[config.mk]
export PLATFORM = asap7
export DESIGN_NAME = pll_reset_sequencer
export DESIGN_NICKNAME = d
export VERILOG_FILES = /design/src/rtl/pll_reset_sequencer.sv
export SDC_FILE = /design/constraint.sdc
export NUM_CORES = 1
export LEC_CHECK = 0
export BUFFER_PORTS_ARGS = -buffer_cell BUFx4_ASAP7_75t_R
export CAP_MARGIN = 25
export CORE_UTILIZATION = 60
export CORNER = WC
export DETAILED_ROUTE_END_ITERATION = 8
export PLACE_DENSITY = 0.8
export SYNTH_ARGS = -nofsm -noshare
export SYNTH_HDL_FRONTEND = slang
export SYNTH_SLANG_ARGS = --single-unit
[constraint.sdc]
# times in ps, capacitances in fF
create_clock -name sys_clock -period 635 [get_ports sys_clock]
set_input_delay 190.5 -clock sys_clock [delete_from_list [all_inputs] [get_ports sys_clock]]
set_output_delay 190.5 -clock sys_clock [all_outputs]
set_load 10 [all_outputs]
[src/rtl/pll_reset_sequencer.sv]
// PLL start-up and staged reset release sequencer.
// Runs on the free-running board clock; retries PLL start-up on lock timeout.
module pll_reset_sequencer #(
    parameter int unsigned PLL_RST_CYCLES      = 16,
    parameter int unsigned LOCK_FILTER_CYCLES  = 64,
    parameter int unsigned LOCK_TIMEOUT_CYCLES = 1048576,
    parameter int unsigned STAGE_DELAY_CYCLES  = 32,
    parameter int unsigned MAX_RETRIES         = 3,
    parameter int unsigned RETRY_W             = 4
) (
    input  logic               sys_clock,
    input  logic               reset,
    input  logic               pll_locked,
    input  logic               soft_reset_req,
    output logic               pll_rst,
    output logic               periph_reset,
    output logic               core_reset,
    output logic               ready,
    output logic               fault,
    output logic [RETRY_W-1:0] retry_count
);

    localparam int unsigned DLY_MAX =
        (PLL_RST_CYCLES > STAGE_DELAY_CYCLES) ?
        PLL_RST_CYCLES : STAGE_DELAY_CYCLES;
    localparam int DLY_W = $clog2(DLY_MAX + 1);
    localparam int FLT_W = $clog2(LOCK_FILTER_CYCLES + 1);
    localparam int TMO_W = $clog2(LOCK_TIMEOUT_CYCLES + 1);

    localparam logic [DLY_W-1:0] DLY_SAT   = DLY_W'(DLY_MAX);
    localparam logic [DLY_W-1:0] RST_LAST  = DLY_W'(PLL_RST_CYCLES - 1);
    localparam logic [DLY_W-1:0] STG_LAST  = DLY_W'(STAGE_DELAY_CYCLES - 1);
    localparam logic [FLT_W-1:0] FLT_SAT   = FLT_W'(LOCK_FILTER_CYCLES);
    localparam logic [FLT_W-1:0] FLT_LAST  = FLT_W'(LOCK_FILTER_CYCLES - 1);
    localparam logic [TMO_W-1:0] TMO_SAT   = TMO_W'(LOCK_TIMEOUT_CYCLES);
    localparam logic [TMO_W-1:0] TMO_LAST  = TMO_W'(LOCK_TIMEOUT_CYCLES - 1);
    localparam logic [RETRY_W-1:0] RTY_MAX = RETRY_W'(MAX_RETRIES);

    typedef enum logic [2:0] {
        S_PLL_RST,
        S_WAIT_LOCK,
        S_REL_PERIPH,
        S_RUN,
        S_SOFT_RST,
        S_FAULT
    } state_t;

    state_t state_q, state_d;

    logic             lock_m, lock_s;
    logic [DLY_W-1:0] dly_q, dly_d;
    logic [FLT_W-1:0] flt_q, flt_d;
    logic [TMO_W-1:0] tmo_q, tmo_d;
    logic [RETRY_W-1:0] retry_d;
    logic pll_rst_d, periph_d, core_d, ready_d, fault_d;

    // Lock is not trusted while the PLL is held in reset, so the
    // synchronizer is flushed then; lock_s rises 2 cycles after release.
    always_ff @(posedge sys_clock or posedge reset) begin
        if (reset) begin
            lock_m <= 1'b0;
            lock_s <= 1'b0;
        end else if (pll_rst) begin
            lock_m <= 1'b0;
            lock_s <= 1'b0;
        end else begin
            lock_m <= pll_locked;
            lock_s <= lock_m;
        end
    end

    always_comb begin
        state_d = state_q;
        retry_d = retry_count;
        unique case (state_q)
            S_PLL_RST: begin
                if (dly_q == RST_LAST)
                    state_d = S_WAIT_LOCK;
            end
            S_WAIT_LOCK: begin
                if (lock_s && flt_q == FLT_LAST) begin
                    state_d = S_REL_PERIPH;
                end else if (tmo_q == TMO_LAST) begin
                    if (retry_count == RTY_MAX) begin
                        state_d = S_FAULT;
                    end else begin
                        state_d = S_PLL_RST;
                        retry_d = retry_count + 1'b1;
                    end
                end
            end
            S_REL_PERIPH: begin
                if (!lock_s)
                    state_d = S_PLL_RST;
                else if (dly_q == STG_LAST)
                    state_d = S_RUN;
            end
            S_RUN: begin
                if (!lock_s)
                    state_d = S_PLL_RST;
                else if (soft_reset_req)
                    state_d = S_SOFT_RST;
            end
            S_SOFT_RST: begin
                if (!lock_s)
                    state_d = S_PLL_RST;
                else if (dly_q == STG_LAST)
                    state_d = S_RUN;
            end
            S_FAULT: state_d = S_FAULT;
            default: state_d = S_PLL_RST;
        endcase

        if (state_d == S_RUN)
            retry_d = '0;

        dly_d = '0;
        if (state_d == state_q)
            dly_d = (dly_q == DLY_SAT) ? dly_q : dly_q + 1'b1;

        flt_d = '0;
        if (state_q == S_WAIT_LOCK && state_d == S_WAIT_LOCK && lock_s)
            flt_d = (flt_q == FLT_SAT) ? flt_q : flt_q + 1'b1;

        tmo_d = '0;
        if (state_q == S_WAIT_LOCK && state_d == S_WAIT_LOCK)
            tmo_d = (tmo_q == TMO_SAT) ? tmo_q : tmo_q + 1'b1;

        pll_rst_d = (state_d == S_PLL_RST) || (state_d == S_FAULT);
        periph_d  = !((state_d == S_REL_PERIPH) || (state_d == S_RUN) ||
                      (state_d == S_SOFT_RST));
        core_d    = (state_d != S_RUN);
        ready_d   = (state_d == S_RUN);
        fault_d   = (state_d == S_FAULT);
    end

    always_ff @(posedge sys_clock or posedge reset) begin
        if (reset) begin
            state_q      <= S_PLL_RST;
            dly_q        <= '0;
            flt_q        <= '0;
            tmo_q        <= '0;
            retry_count  <= '0;
            pll_rst      <= 1'b1;
            periph_reset <= 1'b1;
            core_reset   <= 1'b1;
            ready        <= 1'b0;
            fault        <= 1'b0;
        end else begin
            state_q      <= state_d;
            dly_q        <= dly_d;
            flt_q        <= flt_d;
            tmo_q        <= tmo_d;
            retry_count  <= retry_d;
            pll_rst      <= pll_rst_d;
            periph_reset <= periph_d;
            core_reset   <= core_d;
            ready        <= ready_d;
            fault        <= fault_d;
        end
    end

endmodule

Yosys cells after proc, flatten, opt, wreduce, memory -nomap -nowiden
Index checks and enable logic that the tools add are counted.
{ "op_classes": {"eq_ne": 25, "n_reduce_logical": 13, "mux": 22, "add_sub_neg": 4} }
{ "op_table": {"columns": ["operator", "count"], "rows": [
  ["two-way mux 21 bit", 2],
  ["two-way mux 3 bit", 8],
  ["adder 21 x 1 -> 21 bit, second input constant", 1],
  ["== test 21 x 20 -> 1 bit, second input constant", 1],
  ["== test 21 bit, second input constant", 1],
  ["two-way mux 4 bit", 5],
  ["one-hot mux 3 bit (5 select lines)", 1],
  ["two-way mux 7 bit", 2],
  ["== test 3 x 2 -> 1 bit, second input constant", 4],
  ["== test 3 bit, second input constant", 4],
  ["two-way mux 6 bit", 2],
  ["!= test 2 bit, second input constant", 5],
  ["adder 7 x 1 -> 7 bit, second input constant", 1],
  ["== test 7 x 6 -> 1 bit, second input constant", 1],
  ["== test 7 bit, second input constant", 1],
  ["adder 6 x 1 -> 6 bit, second input constant", 1],
  ["== test 3 x 1 -> 1 bit, second input constant", 2],
  ["== test 6 x 4 -> 1 bit, second input constant", 1],
  ["== test 6 x 5 -> 1 bit, second input constant", 1],
  ["== test 6 bit, second input constant", 1],
  ["logical NOT 3 bit", 2],
  ["adder 4 x 1 -> 4 bit, second input constant", 1],
  ["== test 4 x 2 -> 1 bit, second input constant", 1],
  ["AND reduction 4 bit", 1],
  ["other kinds (8)", 14]
]} }
{ "totals": {"wordCells": 76, "reg_bits": 48} }

Depth between registers and ports, before layout
Gate-level depths: netlist (run 1).
{ "logic_depth": {"ltp_word": 9, "ltp_mapped": 9, "ltp_nobuf": 6} }

Worst setup path before layout (run 1)
No wires, ideal clock.
{ "synth_path": {"path_type": "reg-to-reg", "from": "register tmo_q[0]", "to": "register tmo_q[14]", "setup_slack_ps": 31.6, "t_required_ps": 624.1, "synth_period_minus_slack_ps": 603.4, "n_path_buf": 3, "arrival_ps": 592.4, "setup_ps": 10.9, "path_stages_with_launch": 10, "path_cell_list": "DFFASRHQNx1 OR4x1 OR5x1 BUFx3 OR3x1 OR4x1 AND3x1 BUFx6f OA211x2 BUFx3"} }
{ "synth_via": {"elab_chain_len": 7, "elab_cells_between_ends": 11} }
{ "synth_rtl": {"columns": ["element", "line", "text"], "rows": [
  ["from (decl)", "53", "logic [TMO_W-1:0] tmo_q, tmo_d;"],
  ["from (signal assigned)", "153", "tmo_q <= tmo_d;"],
  ["== test 21 x 20 -> 1 bit", "83", "end else if (tmo_q == TMO_LAST) begin"],
  ["two-way mux 3 bit", "83", null],
  ["two-way mux 3 bit", "81", "if (lock_s && flt_q == FLT_LAST) begin"],
  ["one-hot mux 3 bit (5 select lines)", "75", "unique case (state_q)"],
  ["== test 3 x 1 -> 1 bit", "126", "if (state_q == S_WAIT_LOCK && state_d == S_WAIT_LOCK)"],
  ["logical AND 1 bit", "126", null],
  ["!= test 2 bit (no line) / two-way mux 21 bit (equally long branches)", null, null]
]} }
Parallel ways exist; a longest one is shown, timed or not. The select of a mux whose other input is x is not followed.
A chain may end at the register's enable or synchronous reset.

Worst setup path in the final report (run 1)
{ "layout_path": {"from": "register tmo_q[3]", "to": "register tmo_q[12]"} }
The elaborated chain is that of the path after synthesis.

==> impl_metrics.yaml, run 1 <==
power:
  p_sw_uw: 25.57
  p_sw_share_pct: 31.03
  power.internal_uw: 56.36
  leakage_nw: 462.7
  sequentialPowerShare_pct: 51.2
  combPwrFrac_pct: 6.8
  clock_power_share_pct: 42.0
  vdd_drop_max_mv: 0.8158
  power.density_nw_per_um2: 1973
global_routing:
  grt.overflow.total: 0
  grt_pass1_vias: 2156
  grt_max_degree: 26
  grt_pass1_wl_um: 976
  grt.total_usage_pct: 7.786
timing:
  final.period_utilization_pct: 95.44
  finalSetupTns_ps: 0
  finClkSkew_ps: 10.71
  finalHoldViolCount: 0
  setup_viol: 0
  fmax_mhz: 1650
  worst_pin_slew_ps: 168.7
  slew_headroom_pct: 47.28
  holdWs_ps: 74.32
  rsz0062_at_grt: "false"
  final_max_slew_viol_count: 0
  fin_crit_ps: 606.0
route:
  first_pass_iters: 3
  vias_per_cell: 6.651
  vias: 2381
  first_iter_violations: 73
  wl_per_cell_um: 1.598
  remaining_drc_errors: 0
  routed_wl_um: 572
  ant_nets: 0
clock_tree:
  cts_tree: "done"
  cts.sinks: 48
  clkTransAtPathRegs_ps: 63
  cts_resized: 0
  clock_path_buffers: 2
  cts-hold-fix-buffers: 0
  cts_root_buffer: "BUFx2"
  postCtsSetupBuffers: 0
  cts_inserted_buffers: 5
  htreeDepth: 2
  clock_latency_ps: 84
finish:
  num_antenna_cells: 0
  nets: 305
  area_growth_pct: 17.47
  drive_gt1_share_pct: 23.84
synthesis:
  syn-cell-area_um2: 35.55
  yosysWarnings: 1
  synthCells: 227
  synth-seq-cells: 48
  yosysSeqAreaShare_pct: 51.19
  syn-mean-instance-area_um2: 0.1566
  ys_types: 25
worst_hold_path:
  hold_path_class: "register to register"
  holdCritStartpoint: "lock_m"
  hold_depth: 1
  holdPathEnd: "lock_s"
floorplan:
  coreArea_um2: 57.97
  ioPinCount: 13
  rows: 28
  die_w_um: 9.696
  die_h_um: 9.696
  dieArea_um2: 94.01
  initial_utilization_pct: 61.32
critical_path:
  crit_path_end_kind: "register"
  r2r-end: "tmo_q[12]"
  r2r-start: "tmo_q[3]"
  cp.arrival_ps: 666
  r2r_slack_ps: 29
  critPathLaunchType: "register"
  reg2reg_depth: 7
  worstSetupPathType: "register to register"
  cp.required_ps: 694
  crit_fanout: 7
flow_run:
  drv_cap: 0
placement:
  gp_congestion: 0.5794
  io_buffer_count: 12
  place_hpwl_um: 435.7
outcome:
  status: "finished, final reports clean"
## metrics by stage
| stage | std cells | power, mW | instance area, µm² | worst slack, ps | util [%] |
|---|---|---|---|---|---|
| CTS | 358 | 0.08287 | 41.76 | 31.64 | 72.03 |
| detailed placement | 350 | 0.04921 | 41.04 | 41.39 | 70.80 |
| global route | 358 | 0.08504 | 41.76 | 17.36 | 72.03 |
| global placement | 350 | 0.04917 | 41.04 | 48.01 | 70.80 |
| finish | 358 | 0.08239 | 41.76 | 28.96 | 72.03 |
| floorplan | 274 | 0.04793 | 37.60 | 31.65 | - |
## power by group through the flow
stage | sequential, mW | clock, mW | combinational, mW
after floorplan | 0.0438 | 0 | 0.00410
after global placement | 0.0436 | 0 | 0.00554
after detailed placement | 0.0436 | 0 | 0.00557
after CTS | 0.0422 | 0.0351 | 0.00557
after global routing | 0.0422 | 0.0368 | 0.00601
final | 0.0422 | 0.0346 | 0.00561
## synthesized netlist by cell type, drive strengths merged
library cell | instances | share of area (%)
DFFASRHQN | 48 | 51
INV | 24 | 3.0
AND3 | 20 | 4.9
OAI21 | 15 | 4.9
AND4 | 14 | 4.0
NAND2 | 14 | 3.4
OR3 | 13 | 3.2
AND2 | 12 | 3.0
OR4 | 11 | 3.2
XOR2 | 10 | 4.5
OR5 | 9 | 3.0
AND5 | 7 | 2.3
OR2 | 7 | 1.7
BUF | 6 | 1.6
XNOR2 | 5 | 2.3
AO21 | 2 | 0.49
AOI21 | 2 | 0.66
NOR2 | 2 | 0.49
OA211 | 2 | 0.66
AO211 | 1 | 0.66
AOI22 | 1 | 0.41
NOR3 | 1 | 0.45
TIEHI | 1 | 0.12
## critical path, cell delays in order (launching register included)
cell,delay (ps)
DFFASRHQNx1,119
OR4x1,89
OR5x1,93
BUFx2,48
OR3x1,77
OR3x1,69
XOR2x2,57
AND2x2,28
## placed cells by master, fill, tap and decap left out, types with 2 or more instances in the layout
cell type	instances
AND2x2	12
AND3x1	20
AND4x1	14
AND5x1	7
AO21x1	2
AOI21x1	2
BUFx2	17
BUFx3	2
BUFx4	12
DFFASRHQNx1	48
INVx1	23
NAND2x1	14
NOR2x1	2
OA211x2	2
OAI21x1	15
OR2x2	7
OR3x1	13
OR4x1	11
OR5x1	9
TIEHIx1	48
XNOR2x2	5
XOR2x2	10
## area by class of cell
type | instances | area, µm²
clock buffer | 7 | 0.6415
multi-input combinational | 148 | 15.70
fill | 297 | 16.21
sequential | 48 | 18.20
tie | 48 | 2.100
clock inverter | 1 | 0.07290
timing repair buffer | 26 | 2.347
tap | 56 | 1.633
inverter | 24 | 1.064
## worst max path at each step
stage	from	end	slack, ps	cells after the start
after floorplan	tmo_q[0]	tmo_q[14]	32	9
after global placement	tmo_q[3]	tmo_q[12]	48	7
after detailed placement	tmo_q[3]	tmo_q[12]	41	7
after CTS	tmo_q[3]	tmo_q[12]	32	7
after global routing	tmo_q[3]	tmo_q[12]	17	7
final	tmo_q[3]	tmo_q[12]	29	7
## sequential cells by signal (all words and copies together) (netlist names), 3 cells and up
name	flops
flt_q	7
retry_count	4
tmo_q	21
state_q	3
dly_q	6
## logic make-up after synthesis
group	Yosys count	synth area share (%)
and+or+nand+nor	110	29.61
buffers and inverters	30	4.512
AOI/OAI and AO/OA	23	7.793
DFF	48	51.19
other	1	0.1231
xor gates and xnor gates	15	6.768
## layer usage
layer	up-vias	share of wire (%)	track usage [%]	wire [µm]
M7	-	0	0	0
M6	0	0	0	0
M1	908	-	-	-
M3	149	48	14.38	276
M2	1311	38	19.67	220
M5	0	2.3	2.551	13
M4	13	11	1.814	62
(Power assumes the default switching activity.)
==> run 2: changes to the inputs <==
- clock period: 635 -> 560 ps (I/O delays scaled with it)
==> run 2 against run 1 <==
Cell count is 5.6% higher. Sequential share of layout area is 1.4 points lower. Design area is 3.4% higher. Via count is 4.5% higher. Clock skew is 1.2 ps lower. Combinational power is 17% higher. Non-clock buffer count is 20 higher. Critical endpoint is now retry_count[3]. Largest power group unchanged.
==> impl_metrics.yaml, run 2 (synthesized netlist as in run 1, its figures left out) <==
outcome:
  status: "finished, final reports clean"
critical_path:
  worstSetupPathType: "register to register"
  crit_path_end_kind: "register"
  r2r_slack_ps: 11
  crit_fanout: 3
  r2r-end: "retry_count[3]"
  cp.arrival_ps: 605
  cp.required_ps: 616
  critPathLaunchType: "register"
  r2r-start: "tmo_q[2]"
  reg2reg_depth: 7
floorplan:
  dieArea_um2: 94.01
  initial_utilization_pct: 61.32
  ioPinCount: 13
  die_h_um: 9.696
  die_w_um: 9.696
  coreArea_um2: 57.97
  rows: 28
power:
  vdd_drop_max_mv: 1.190
  power.density_nw_per_um2: 2160
  leakage_nw: 491.8
  p_sw_share_pct: 30.83
  sequentialPowerShare_pct: 51.2
  power.internal_uw: 63.98
  clock_power_share_pct: 41.7
  p_sw_uw: 28.73
  combPwrFrac_pct: 7.1
finish:
  layout_common_cells: "DFFASRHQNx1, TIEHIx1, BUFx2"
  final_util_pct: 74.45
  nets: 325
  num_antenna_cells: 0
  largest_reg_flops: 21
  top_register: "tmo_q"
  drive_gt1_share_pct: 28.57
  reg_top3: "tmo_q x21, flt_q x7, dly_q x6"
  area_growth_pct: 21.41
route:
  m4WireLength_um: 62
  first_iter_violations: 45
  first_pass_iters: 4
  remaining_drc_errors: 0
  highest_layer: "M5"
  dr_wl_m3_um: 269
  vias: 2487
  ant_nets: 0
  vias_per_cell: 6.579
  wl_per_cell_um: 1.526
  routed_wl_um: 577
  wl_m2_um: 235
clock_tree:
  postCtsSetupBuffers: 0
  cts-hold-fix-buffers: 0
  cts_resized: 0
  cts_inserted_buffers: 5
  htreeDepth: 2
  clock_path_buffers: 2
  clock_latency_ps: 83
  cts_root_buffer: "BUFx2"
  cts.sinks: 48
  cts_tree: "done"
  clkTransAtPathRegs_ps: 64
timing:
  worst_pin_slew_ps: 146.7
  finClkSkew_ps: 9.548
  slew_headroom_pct: 54.16
  final.period_utilization_pct: 98.05
  fin_crit_ps: 549.1
  final_max_slew_viol_count: 0
  setup_slack_ps: 10.94
  rsz0062_at_grt: "true"
  holdWs_ps: 72.00
  finalHoldViolCount: 0
  setup_viol: 0
  fmax_mhz: 1821
placement:
  gp_congestion: 0.5895
  io_buffer_count: 12
  place_hpwl_um: 437
  detailedPlace.worstSlack_ps: 18.11
global_routing:
  grt_pass1_wl_um: 976
  grt.total_usage_pct: 7.738
  grt_max_degree: 33
  grt_pass1_vias: 2210
  grt.overflow.total: 0
worst_hold_path:
  hold_path_class: "register to register"
  holdPathEnd: "lock_s"
  hold_depth: 1
  holdCritStartpoint: "lock_m"
flow_run:
  drv_cap: 0
run 2: critical path, cell delays in order (launching register included):
cell,delay (ps)
DFFASRHQNx1,108
OR4x1,67
OR5x1,89
OR5x1,75
BUFx3,38
OR5x1,68
XNOR2x2,48
AND2x2,28
run 2: area by class of cell:
| cell class | count | area, µm² |
|---|---|---|
| Clock buffer | 7 | 0.6415 |
| Clock inverter | 1 | 0.07290 |
| Fill cell | 298 | 14.81 |
| Inverter | 24 | 1.064 |
| Multi-Input combinational cell | 148 | 15.70 |
| Sequential cell | 48 | 18.20 |
| Tap cell | 56 | 1.633 |
| Tie cell | 48 | 2.100 |
| Timing Repair Buffer | 46 | 3.747 |
run 2: metal layers:
layer | global-route usage, % | up-vias
M1 | - | 948
M2 | 19.28 | 1367
M3 | 14.54 | 163
M7 | 0 | -
M6 | 0 | 0
M4 | 2.488 | 9
M5 | 1.759 | 0
run 2: worst max-delay path by stage:
stage / end / slack [ps] / from
after detailed placement: tmo_q[6] / 18 / soft_reset_req
after CTS: retry_count[3] / 3 / tmo_q[2]
after global placement: retry_count[3] / 19 / tmo_q[2]
final: retry_count[3] / 11 / tmo_q[2]
after global routing: retry_count[3] / -5 / tmo_q[2]
after floorplan: tmo_q[14] / -39 / tmo_q[0]
run 2: metrics by stage:
stage / total power [mW] / instance area, µm² / cells / TNS [ps]
2_1_floorplan: 0.05429 / 37.60 / 274 / -765.1
3_3_place_gp: 0.05584 / 42.44 / 370 / 0
3_5_place_dp: 0.05588 / 42.44 / 370 / 0
4_1_cts: 0.09404 / 43.16 / 378 / 0
5_1_grt: 0.09688 / 43.16 / 378 / -4.814
6_report: 0.09320 / 43.16 / 378 / 0
run 2: power by group through the flow:
stage               clock [mW]  combinational (mW)  sequential (mW)
floorplan                    0             0.00461           0.0497
global placement             0             0.00645           0.0494
detailed placement           0             0.00650           0.0494
CTS                     0.0398             0.00649           0.0478
global route            0.0421             0.00700           0.0478
finish                  0.0389             0.00658           0.0477
==> run 3: changes to the inputs <==
- ABC_AREA: unset -> 1
- SKIP_LAST_GASP: unset -> 1
==> run 3 against run 2 <==
Register-to-register slack better by 8 ps. Area after synthesis up 20%. Via count up 4.8%. Sequential share of layout area down 5.5 points. Cell count up 13%. Non-clock buffer count down 11. Core utilization down 1.2 points. Worst setup slack better by 8.4 ps. Largest cell class is now multi-input gates. Die area up 16%. Synthesized cell count up 23%.
==> impl_metrics.yaml, run 3 <==
synthesis:
  async_flop_share_pct: 100.0
  ys_types: 29
  synth_most_common_cell: "DFFASRHQNx1"
  syn-mean-instance-area_um2: 0.1527
  synth_common_cells: "DFFASRHQNx1, NOR2x1, INVx1, NAND2x1, XNOR2x2"
  syn-cell-area_um2: 42.76
  synth_top_area_share_pct: 42.55
  synth-seq-cells: 48
  synth_area_leader_cell: "DFFASRHQNx1"
  synth_flop_cell: "DFFASRHQNx1"
  synth.area.top_cells: "DFFASRHQNx1, NOR2x1, XNOR2x2, NOR3x1, NAND2x1"
  yosysSeqAreaShare_pct: 42.55
  synthCells: 280
  yosysWarnings: 1
critical_path:
  cp_cell_sequence: "AND2x2 -> NAND2x1 -> AND2x2 -> AOI21x1 -> INVx1 -> OAI21x1 -> NOR2x1 -> INVx2 -> BUFx2 -> NAND3x2 -> NOR2x1"
  slowest_stage: "DFFASRHQNx1"
  r2r_slack_ps: 19
  critPathLaunchType: "register"
  worstSetupPathType: "register to register"
  cp.arrival_ps: 593
  crit_path_end_kind: "register"
  cp.required_ps: 612
  critPathTopFamily: "simple AND/OR/NAND/NOR gates"
  reg2reg_depth: 11
  worst-path-buf-inv: 3
  worst-path-stages: 11
  crit_path_max_incr_delay_ps: 130
  crit_fanout: 7
timing:
  rsz0062_at_grt: "false"
  setup_slack_ps: 19.36
  finalSetupTns_ps: 0
  fin_crit_ps: 540.6
  setup_viol: 0
  fmax_mhz: 1850
  finalHoldViolCount: 0
  worst_pin_slew_ps: 201.6
  slew_headroom_pct: 36.99
  holdWs_ps: 66.29
  finClkSkew_ps: 10.39
  final_max_slew_viol_count: 0
  final.period_utilization_pct: 96.54
global_routing:
  grt.total_usage_pct: 7.491
  grt_max_degree: 29
  grt_pass1_wl_um: 1078
  grt_pass1_vias: 2452
  grt.overflow.total: 0
floorplan:
  die_h_um: 10.44
  ioPinCount: 13
  initial_utilization_pct: 63.08
  coreArea_um2: 67.80
  rows: 30
  die_w_um: 10.44
  dieArea_um2: 109.0
outcome:
  status: "finished, final reports clean"
clock_tree:
  cts.sinks: 48
  cts_tree: "done"
  clkTransAtPathRegs_ps: 63
  clock_latency_ps: 84
  cts_root_buffer: "BUFx2"
  cts_inserted_buffers: 5
  htreeDepth: 2
  clock_path_buffers: 2
route:
  first_iter_violations: 29
  ant_nets: 0
  vias_per_cell: 6.103
  remaining_drc_errors: 0
  vias: 2606
  wl_per_cell_um: 1.487
  first_pass_iters: 3
  routed_wl_um: 635
worst_hold_path:
  hold_path_class: "register to register"
  hold_depth: 1
finish:
  largest_reg_flops: 21
  drive_gt1_share_pct: 27.25
  top_register: "tmo_q"
  area_growth_pct: 16.16
  nets: 371
  reg_top3: "tmo_q x21, flt_q x7, dly_q x6"
  num_antenna_cells: 0
  layout_common_cells: "DFFASRHQNx1, TIEHIx1, NOR2x1"
  final_util_pct: 73.27
flow_run:
  drv_cap: 0
power:
  vdd_drop_max_mv: 0.8346
  power.density_nw_per_um2: 1871
  leakage_nw: 567.4
placement:
  detailedPlace.worstSlack_ps: 3.152
  gp_congestion: 0.5434
  io_buffer_count: 12
  place_hpwl_um: 482.5
run 3: worst register-to-register path: cells and delay by family, from the launching register on:
family	cells	stage delay (ps)
buffers and inverters	3	110
AO/OA/AOI/OAI	2	58
AND/OR/NAND/NOR	6	212
flip-flops	1	130
run 3: path summary, 6_finish.rpt:
kind | from | end
worst max-delay path | state_q[1] | flt_q[4]
worst min-delay path | lock_m | lock_s
worst max register to register | state_q[1] | flt_q[4]
worst min register to register | lock_m | lock_s
max in group asynchronous | reset | tmo_q[20]
min in group asynchronous | reset | flt_q[0]
run 3: kinds of logic (layout without fill, tap and decap cells):
kind of cell	count (synthesis)	count (layout)	synth area share, %
compound gates	37	37	9.444
xor+xnor	23	23	8.626
buf+inv	37	76	5.217
flops	48	48	42.55
other cells	1	48	0.1023
simple gates	134	135	34.06
run 3: repair_timing:
action,4_1_cts,5_1_grt
hold buffers,0,0
pin swaps,0,1
endpoints found under the setup margin,4,29
setup buffers,0,8
resized for setup,0,2
cloned,0,1
run 3: layout make-up:
cell class	instances	area, µm²
timing repair buffer	35	2.931
sequential	48	18.20
multi-input combinational	195	22.44
fill	340	18.12
tie	48	2.100
tap	60	1.750
inverter	34	1.618
clock buffer	7	0.6415
run 3: where the power goes:
part / switching [mW] / internal, mW / leakage, nW
sequential: 0.000843 / 0.0473 / 94.9
combinational: 0.00471 / 0.00190 / 463
clock: 0.0232 / 0.0144 / 9.90
total: 0.0288 / 0.0636 / 567
run 3: routing by layer:
metal | routed length [µm] | up-vias | track usage (%)
M7 | 0 | - | 0
M6 | 0 | 0 | 0
M5 | 14 | 0 | 1.947
M4 | 41 | 18 | 1.616
M3 | 338 | 120 | 16.02
M2 | 240 | 1441 | 16.84
M1 | - | 1027 | -
run 3: stage by stage:
stage	area (µm²)	std cells	total power [mW]
floorplan	44.82	327	0.05550
global route	49.67	427	0.09643
detailed placement	48.27	411	0.05680
finish	49.67	427	0.09294
CTS	48.92	418	0.09337
global placement	48.27	411	0.05674
